`src/rtl/fpga2host_arbiter_pkg.sv`:
```
// Shared definitions for the fpga2host packet arbiter: FSM state encoding,
// the word emitted when the stall watchdog aborts a packet, and the depth of
// the outbound FIFO that the room check is measured against.
package fpga2host_arbiter_pkg;

    typedef enum logic [1:0] {
        ST_IDLE  = 2'd0,
        ST_XFER  = 2'd1,
        ST_ABORT = 2'd2
    } arb_state_t;

    localparam int          FIFO_DEPTH = 512;
    localparam logic [31:0] ABORT_WORD = 32'hDEAD_0000;

endpackage

```
`src/rtl/fpga2host_arbiter_rr_select.sv`:
```
// Combinational round-robin picker: scans the request vector starting at the
// pointer position and returns a one-hot grant for the first requester found.
module fpga2host_arbiter_rr_select #(
    parameter int N  = 3,
    parameter int IW = 2
) (
    input  logic [N-1:0]  req,
    input  logic [IW-1:0] ptr,
    output logic [N-1:0]  grant
);

    logic [IW-1:0] idx;
    logic          found;

    // First requester at or after ptr (wrapping) wins.
    always_comb begin
        grant = '0;
        found = 1'b0;
        idx   = '0;
        for (int i = 0; i < N; i++) begin
            idx = IW'((int'(ptr) + i) % N);
            if (!found && req[idx]) begin
                grant[idx] = 1'b1;
                found      = 1'b1;
            end
        end
    end

endmodule

```
`src/rtl/fpga2host_arbiter.sv`:
```
// Packet arbiter merging NUM_SRC source streams onto the fpga2host stream.
// Source 0 (command responses) has strict priority and skips the FIFO room
// check; sources 1..NUM_SRC-1 are served round-robin and only start when the
// outbound FIFO has at least MIN_ROOM free words. Ownership changes only at
// packet boundaries.
//
// Handshake: a beat transfers on a cycle where valid and ready are both high;
// valid never depends on ready, and data/last are only meaningful while valid.
//
// Build option: define FPGA2HOST_ARB_WATCHDOG_EN to add a mid-packet stall
// watchdog that terminates a stalled packet with an abort word after
// WD_CYCLES idle cycles from the granted source.
module fpga2host_arbiter
    import fpga2host_arbiter_pkg::*;
#(
    parameter int NUM_SRC   = 3,
    parameter int MIN_ROOM  = 64,
    parameter int WD_CYCLES = 1024
) (
    input  logic                       clk,
    input  logic                       rst,
    input  logic [NUM_SRC-1:0][31:0]   s_tdata,
    input  logic [NUM_SRC-1:0]         s_tvalid,
    input  logic [NUM_SRC-1:0]         s_tlast,
    output logic [NUM_SRC-1:0]         s_tready,
    output logic [31:0]                m_tdata,
    output logic                       m_tvalid,
    output logic                       m_tlast,
    input  logic                       m_tready,
    input  logic [9:0]                 fpga2host_fifo_filled,
    output logic [$clog2(NUM_SRC)-1:0] grant_id,
    output logic                       busy,
    output logic                       err_wd_pulse
);

    localparam int IW = $clog2(NUM_SRC);

    arb_state_t    state_q, state_d;
    logic [IW-1:0] grant_q, grant_d;
    logic [IW-1:0] rr_ptr_q, rr_ptr_d;

    logic [9:0]         fill_sat;
    logic               room_ok;
    logic [NUM_SRC-1:0] rr_req;
    logic [NUM_SRC-1:0] rr_grant;
    logic [IW-1:0]      rr_idx;
    logic               rr_any;
    logic               last_hs;
    logic               wd_expire;

    // Free room in the outbound FIFO; fill levels above the depth count as full.
    always_comb begin
        fill_sat = (fpga2host_fifo_filled > 10'(FIFO_DEPTH)) ? 10'(FIFO_DEPTH) : fpga2host_fifo_filled;
        room_ok  = (FIFO_DEPTH - int'(fill_sat)) >= MIN_ROOM;
        rr_req   = s_tvalid & {{(NUM_SRC-1){room_ok}}, 1'b0};
    end

    fpga2host_arbiter_rr_select #(
        .N  (NUM_SRC),
        .IW (IW)
    ) u_rr_select (
        .req   (rr_req),
        .ptr   (rr_ptr_q),
        .grant (rr_grant)
    );

    // One-hot round-robin grant to a source index.
    always_comb begin
        rr_idx = '0;
        rr_any = |rr_grant;
        for (int i = 0; i < NUM_SRC; i++) begin
            if (rr_grant[i]) rr_idx = IW'(i);
        end
    end

    assign last_hs = (state_q == ST_XFER) && s_tvalid[grant_q] && s_tlast[grant_q] && m_tready;

`ifdef FPGA2HOST_ARB_WATCHDOG_EN
    logic [$clog2(WD_CYCLES+1)-1:0] wd_cnt_q;
    logic                           err_wd_q;

    assign wd_expire = (state_q == ST_XFER) && !s_tvalid[grant_q] && (int'(wd_cnt_q) == WD_CYCLES - 1);

    // Stall counter: restarts on every accepted beat, counts cycles the owner is not valid.
    always_ff @(posedge clk or posedge rst) begin
        if (rst) begin
            wd_cnt_q <= '0;
            err_wd_q <= 1'b0;
        end else begin
            if (state_q != ST_XFER || (s_tvalid[grant_q] && m_tready)) begin
                wd_cnt_q <= '0;
            end else if (!s_tvalid[grant_q]) begin
                wd_cnt_q <= wd_cnt_q + 1'b1;
            end
            err_wd_q <= (state_q == ST_ABORT) && m_tready;
        end
    end

    assign err_wd_pulse = err_wd_q;
`else
    logic unused_wd_cfg;

    // Watchdog configuration stays referenced in builds without the watchdog.
    assign unused_wd_cfg = ^{32'(WD_CYCLES), ABORT_WORD};
    assign wd_expire     = 1'b0;
    assign err_wd_pulse  = 1'b0;
`endif

    // Next-state, grant, pointer and output mux.
    always_comb begin
        state_d  = state_q;
        grant_d  = grant_q;
        rr_ptr_d = rr_ptr_q;
        m_tdata  = '0;
        m_tvalid = 1'b0;
        m_tlast  = 1'b0;
        s_tready = '0;
        case (state_q)
            ST_IDLE: begin
                if (s_tvalid[0]) begin
                    state_d = ST_XFER;
                    grant_d = '0;
                end else if (rr_any) begin
                    state_d = ST_XFER;
                    grant_d = rr_idx;
                end
            end
            ST_XFER: begin
                m_tdata           = s_tdata[grant_q];
                m_tvalid          = s_tvalid[grant_q];
                m_tlast           = s_tlast[grant_q];
                s_tready[grant_q] = m_tready;
                if (last_hs) begin
                    state_d = ST_IDLE;
                    // Only data sources advance the rotation; source 0 is outside it.
                    if (grant_q != '0) begin
                        rr_ptr_d = (grant_q == IW'(NUM_SRC - 1)) ? IW'(1) : grant_q + 1'b1;
                    end
                end else if (wd_expire) begin
                    state_d = ST_ABORT;
                end
            end
`ifdef FPGA2HOST_ARB_WATCHDOG_EN
            ST_ABORT: begin
                m_tvalid = 1'b1;
                m_tlast  = 1'b1;
                m_tdata  = ABORT_WORD | 32'(grant_q);
                if (m_tready) state_d = ST_IDLE;
            end
`endif
            default: state_d = ST_IDLE;
        endcase
    end

    // State, owner and round-robin pointer registers.
    always_ff @(posedge clk or posedge rst) begin
        if (rst) begin
            state_q  <= ST_IDLE;
            grant_q  <= '0;
            rr_ptr_q <= IW'(1);
        end else begin
            state_q  <= state_d;
            grant_q  <= grant_d;
            rr_ptr_q <= rr_ptr_d;
        end
    end

    assign grant_id = grant_q;
    assign busy     = (state_q != ST_IDLE);

endmodule

```
`config.mk`:
```
export PLATFORM = ihp-sg13g2
export DESIGN_NAME = fpga2host_arbiter
export DESIGN_NICKNAME = d
export VERILOG_FILES = /design/src/rtl/fpga2host_arbiter_pkg.sv /design/src/rtl/fpga2host_arbiter_rr_select.sv /design/src/rtl/fpga2host_arbiter.sv
export SDC_FILE = /design/constraint.sdc
export NUM_CORES = 1
export LEC_CHECK = 0
export BUFFER_PORTS_ARGS = -buffer_cell sg13g2_buf_4
export CORE_ASPECT_RATIO = 1.2
export CORE_MARGIN = 20
export CORE_UTILIZATION = 40
export DETAILED_ROUTE_END_ITERATION = 8
export PLACE_DENSITY = 0.88
export SLEW_MARGIN = 20
export SYNTH_ARGS = -nofsm -noshare
export SYNTH_HDL_FRONTEND = slang
export SYNTH_SLANG_ARGS = --single-unit
```
`constraint.sdc`:
```
create_clock -name clk -period 1.6 [get_ports clk]
set_input_delay 0.32 -clock clk [delete_from_list [all_inputs] [get_ports clk]]
set_output_delay 0.32 -clock clk [all_outputs]
set_load 0.01 [all_outputs]
```
==> impl_results.md, run 1 <==
- Reg power frac: about a third
- CTS max path bufs: 2
- DRC viols: 0
- Cells along the critical path: inv_4 > nor2_2 > buf_1 > a22oi_1 > nor2_1 > buf_4
- Post-route design area: about 4300 µm²
- Avg Cell Area, Syn: between 10 and 15 µm²
- Reg clk slew, reported paths: about 0.030 ns
- Starting density of the core: 42.4%
- Final Setup Violations: 0
- Post-route setup slack: 0.0825 ns
- Detail Placement HPWL: 8930 µm
- Mapped Cells: around 170
- Clock power frac: between 20% and 30%
- Worst VDD drop: 0.00163 V
- CP endpoint kind: output port
- Hold Path Cell Cnt: 2
- Die area: around 13000 µm²
- N_taps: 0
- Seq. cell area: around 240 µm²
- Sequential element share of the synthesized area: 11.5%
- Worst path slowest cell: dfrbpq_1
- Most common cell after layout, fill and taps aside: buf_4
- Overflow after GRT: 0
- Status: complete, no violations
- P_int: ~0.00039 W
- RSZ-0062 raised after global routing: false
- CTS tree: built
- Mapped Nets: roughly 280
- Worst hold path class: reg2reg
- Part of the power in combinational logic: a little over two fifths
- Post-synth top flop: dfrbpq_1
- Largest net degree at the start of global routing: 9
- Worst setup path class: reg2out
- Commonest cells after routing, fill and taps aside: buf_4, nor2_1, a22oi_1
- Synth-to-Final Area Change: 104%
- Power Dens Cells: about 110 nW/µm²
- FF+latch count, synth: 5
- Skew final: ~0.0012 ns
- Worst-Skew Late Latency: 0.16 ns
- Relative slew slack: between 90% and 100%
- Critical path fanouts, max: 8
- Min Tclk post-route: 1.52 ns
- Die H: 120 µm
- Number of global-route vias before repair: 1789
- NetSw: approximately 0.00008 W
- Htree depth: 1
- Fill count: approximately 220
- Period utilization: between 90% and 100%
- Num ports: ~160
- N_diodes: 0
- Layout Cells excl Fill: between 300 and 400
- First-pass iteration count of the detailed router: 4
- Placed Cells: between 300 and 400
- Wire per inst: a little under 30 µm
- Fmax: between 600 and 700 MHz
- Final hold slack: about 0.32 ns
- Placed cell area: 4280 µm²
- Slew @ Worst Pin: 0.224 ns
- Area of the mapped netlist: 2120 µm²
- Slowest stage delay, CP: around 0.30 ns
- CP Launch Type: flip-flop
- Initial antenna violation count: 0
- Synth area leaders: mux2_1, a22oi_1, nor2_1
- LEAKAGE: just over 90 nW
- Vias per cell: about 5.3
- TritonCTS Buffers: 3
- Clock Root Buffer: buf_4
- Area share of the largest cell type after synthesis: 28.2%
- Arrival @ worst endpoint: 1.20 ns
- Synth cell types: 27
- Routed Antenna Nets: 0
- First-pass GRT wire length: 14000 µm
- Max-Cap Viols: 0
- Total number of yosys warnings: 1
- Pre-CTS setup slack: 0.270 ns
- CORE AREA: roughly 5000 µm²
- Max-slew violations: 0
- IO Port Bufs: between 150 and 200
- Multi-input logic area: 1580 µm²
- Post-CTS Hold Buffers: 0
- Max-fanout violation count: 0
- Die X: about 110 µm
- Share of cells above drive strength 1: around half
- Total number of vias: around 1800
- Nets: between 400 and 500
- Setup_tns: 0 ns
- Total wire length: just under 10000 µm
- GRT Util Overall: approximately 10%
- CP required: about 1.3 ns
- Gpl congestion: around 0.56
- Reg2Reg Depth: 5
- CTS sink cnt: 5
- Yosys top cell by area: mux2_1
- Sw Share: between 10% and 20%
- Final Hold Vio Count: 0
- Initial DRC count: 96
- FP Rows: 20
cell usage after synthesis (3+ instances only):
cell and number:
inv_1 4, buf_8 5, o21ai_1 6, buf_2 5, a22oi_1 35, buf_1 4, mux2_1 33, nand3_1 6
nor3_1 3, and2_1 4, nor2_1 38, nand2_1 7, dfrbpq_1 5
metrics by stage:
step                power [W]  utilization, %
floorplan            0.000202               -
global placement     0.000355            85.4
detailed placement   0.000361            85.4
CTS                  0.000467            86.4
global route         0.000484            86.4
finish               0.000466            86.4
cell families after synthesis:
kind of cell / after synthesis / share of synthesized area, %
AO/OA/AOI/OAI: 43 / 21.5
buffers and inverters: 22 / 13.8
flip-flops: 5 / 11.5
multiplexers: 33 / 28.2
other: 1 / 0.342
AND/OR/NAND/NOR: 65 / 24.7
state kept, by name (all words and copies together), names as in the netlist:
register	cells
rr_ptr_q	2
state_q	1
grant_id	2
layout make-up:
type                       count  share of cell area [%]
clock buffer                   3                    1.01
clock inverter                 1                   0.126
inverter                       6                   0.922
multi-input combinational    141                    36.5
sequential                     5                    5.66
tie                            1                   0.168
timing repair buffer         177                    55.6
power groups by stage:
stage	Combinational (W)	Sequential (W)	Clock, W
floorplan	0.0000383	0.000164	0
global placement	0.000190	0.000165	0
detailed placement	0.000196	0.000165	0
CTS	0.000197	0.000164	0.000107
global route	0.000209	0.000164	0.000111
finish	0.000197	0.000164	0.000105
critical path, delay by kind of cell (launching register included):
kind                   cells  cell delay (ns)
and+or+nand+nor            2             0.25
DFF                        1             0.30
buffers and inverters      3             0.37
AOI/OAI and AO/OA          1             0.11
final timing paths:
check                              end        start  slack, ns
max                        m_tdata[15]  grant_id[1]       0.08
min                        rr_ptr_q[1]  rr_ptr_q[1]       0.32
max reg2reg                rr_ptr_q[0]  grant_id[0]       0.58
min reg2reg                rr_ptr_q[1]  rr_ptr_q[1]       0.32
max in group asynchronous   state_q[0]          rst       1.12
min in group asynchronous  grant_id[1]          rst       0.46
routing by layer:
layer | vias to the layer above | wire length [µm] | global-route usage (%)
Metal2 | 804 | 5550 | 28.9
Metal4 | 0 | 160 | 0
Metal1 | 945 | - | -
Metal3 | 35 | 4040 | 14.3
Metal5 | - | 0 | 0
what timing repair did:
| item | in CTS | in global routing |
|---|---|---|
| setup buffers | 0 | 0 |
| endpoints found under the hold margin | 0 | 0 |
| resized for setup | 0 | 1 |
| setup endpoints to repair | 0 | 1 |
Power figures use the tool's default switching activity.
==> inputs of run 2 (changes only) <==
--- a/config.mk
+++ b/config.mk
@@ -11,6 +11,8 @@
 export CORE_UTILIZATION = 40
 export DETAILED_ROUTE_END_ITERATION = 8
 export PLACE_DENSITY = 0.88
+export RECOVER_POWER = 50
+export SKIP_CTS_REPAIR_TIMING = 1
 export SLEW_MARGIN = 20
 export SYNTH_ARGS = -nofsm -noshare
 export SYNTH_HDL_FRONTEND = slang
==> run 2 against run 1 <==
  * Combinational power is essentially flat
  * Global-route usage stayed put
  * Sequential share of layout area is essentially flat
  * Critical endpoint unchanged
  * Flip-flop and latch count is the same
  * Core utilization fell by 0.43 points
  * Hold slack better by 0.00099 ns
  * Largest cell class unchanged
==> impl_results.md, run 2 (synthesis gave the netlist of run 1 again) <==
- Min Tclk post-route: 1.50 ns (was 1.52 ns)
- Largest net degree at the start of global routing: 9 (unchanged)
- IO Port Bufs: 154 (unchanged)
- Slowest stage delay, CP: 0.29 ns (was 0.30 ns)
- GRT Util Overall: 10.4% (unchanged)
- Layout Cells excl Fill: 334 (unchanged)
- Max-fanout violation count: 0 (unchanged)
- Share of cells above drive strength 1: 44.0% (was 48.8%)
- Wire per inst: 29.3 µm (was 29.2 µm)
- Detail Placement HPWL: 8930 µm (unchanged)
- First-pass iteration count of the detailed router: 4 (unchanged)
- Placed cell area: 4280 µm² (unchanged)
- FP Rows: 20 (unchanged)
- Hold path start: rr_ptr_q[1] (unchanged)
- N_taps: 0 (unchanged)
- CP required: 1.28 ns (about the same)
- Max-slew violations: 0 (unchanged)
- Status: complete, no violations (unchanged)
- Skew final: 0.00126 ns (was 0.00125 ns)
- CTS max path bufs: 2 (unchanged)
- Worst-Skew Late Latency: 0.16 ns (about the same)
- Total number of vias: 1812 (was 1784)
- Placed Cells: 330 (unchanged)
- Final hold slack: 0.317 ns (was 0.316 ns)
- CP Launch Point: grant_id[1] (unchanged)
- Slew @ Worst Pin: 0.224 ns (about the same)
- Arrival @ worst endpoint: 1.18 ns (was 1.20 ns)
- Htree depth: 1 (unchanged)
- Starting density of the core: 42.4% (unchanged)
- TritonCTS Buffers: 3 (unchanged)
- CTS tree: built (unchanged)
- Die X: 107 µm (unchanged)
- LEAKAGE: 89.0 nW (was 90.7 nW)
- N_diodes: 0 (unchanged)
- Total wire length: 9780 µm (was 9750 µm)
- Commonest cells after routing, fill and taps aside: buf_4, nor2_1, a22oi_1 (unchanged)
- Initial DRC count: 98 (was 96)
- Worst hold path class: reg2reg (unchanged)
- Final Setup Violations: 0 (unchanged)
- Nets: 450 (unchanged)
- CTS sink cnt: 5 (unchanged)
- Vias per cell: 5.43 (was 5.34)
- Reg clk slew, reported paths: 0.03 ns (about the same)
- RSZ-0062 raised after global routing: false (unchanged)
- Worst path slowest cell: dfrbpq_1 (unchanged)
- Max-Cap Viols: 0 (unchanged)
- Routed Antenna Nets: 0 (unchanged)
- Period utilization: 94.0% (was 94.8%)
- CP Launch Type: flip-flop (unchanged)
- DRC viols: 0 (unchanged)
- Gpl congestion: 0.555 (unchanged)
- Power Dens Cells: 108 nW/µm² (about the same)
- Clock Root Buffer: buf_4 (unchanged)
- Worst VDD drop: 0.00168 V (was 0.00163 V)
- Final Hold Vio Count: 0 (unchanged)
- CP endpoint kind: output port (unchanged)
- Critical path fanouts, max: 8 (unchanged)
- Synth-to-Final Area Change: 103% (was 104%)
- Num ports: 156 (unchanged)
- CORE AREA: 5010 µm² (unchanged)
- Worst setup path class: reg2out (unchanged)
- Most common cell after layout, fill and taps aside: buf_4 (unchanged)
- Post-route design area: 4310 µm² (was 4330 µm²)
- Setup_tns: 0 ns (unchanged)
- Number of global-route vias before repair: 1789 (unchanged)
- Critical R2R Launch: grant_id[0] (unchanged)
- Overflow after GRT: 0 (unchanged)
- Die area: 12800 µm² (unchanged)
- Cells along the critical path: inv_4 > nor2_2 > buf_1 > a22oi_1 > nor2_1 > buf_4 (unchanged)
- Fmax: 665 MHz (was 659 MHz)
- Die H: 120 µm (unchanged)
- Initial antenna violation count: 0 (unchanged)
- Relative slew slack: 91.1% (about the same)
- First-pass GRT wire length: 14000 µm (unchanged)
==> run 2: changes by cell type in the layout (fill, tap and decap cells not counted), sizes merged <==
cell	previous run	this run
dlygate4sd1	0	7
buf	180	167
dlygate4sd2	0	6
==> run 2: worst paths after layout <==
check | to | cells after the start | slack, ns
max | m_tdata[15] | 6 | 0.1
min in group asynchronous | grant_id[1] | 2 | 0.60
min | rr_ptr_q[1] | 2 | 0.32
min reg2reg | rr_ptr_q[1] | 2 | 0.32
max reg2reg | rr_ptr_q[0] | 5 | 0.57
max in group asynchronous | state_q[0] | 2 | 0.97
==> run 2: cell type report <==
cell class	instances	area, µm²
clock buffer	3	43.5
multi-input combinational	141	1580
timing repair buffer	177	2380
clock inverter	1	5.44
fill	220	702
sequential	5	245
tie	1	7.26
inverter	6	39.9
==> run 2: through the flow <==
stage / worst slack [ns] / util, % / total power [W]
after floorplan: 0.501 / - / 0.000202
after global placement: 0.317 / 85.4 / 0.000355
after detailed placement: 0.270 / 85.4 / 0.000361
after CTS: 0.0816 / 86.4 / 0.000467
after global routing: 0.0139 / 86.0 / 0.000484
final: 0.0962 / 86.0 / 0.000466
==> run 2: routing by layer <==
metal | wire length [µm] | global-route usage (%) | share of wire, %
Metal2 | 5390 | 28.9 | 55
Metal3 | 4090 | 14.3 | 42
Metal4 | 303 | 0 | 3.1
Metal5 | 0 | 0 | 0
==> run 2: power breakdown <==
part | internal, W | switching [W] | total, W
Sequential | 0.000161 | 0.00000246 | 0.000164
Clock | 0.0000701 | 0.0000357 | 0.000106
Combinational | 0.000154 | 0.0000425 | 0.000197
Total | 0.000385 | 0.0000807 | 0.000466
==> run 2: critical path: cells and delay by family (launching register included) <==
| kind | cells | cell delay (ns) |
|---|---|---|
| buffers and inverters | 3 | 0.37 |
| flip-flops | 1 | 0.29 |
| AO/OA/AOI/OAI | 1 | 0.11 |
| AND/OR/NAND/NOR | 2 | 0.25 |
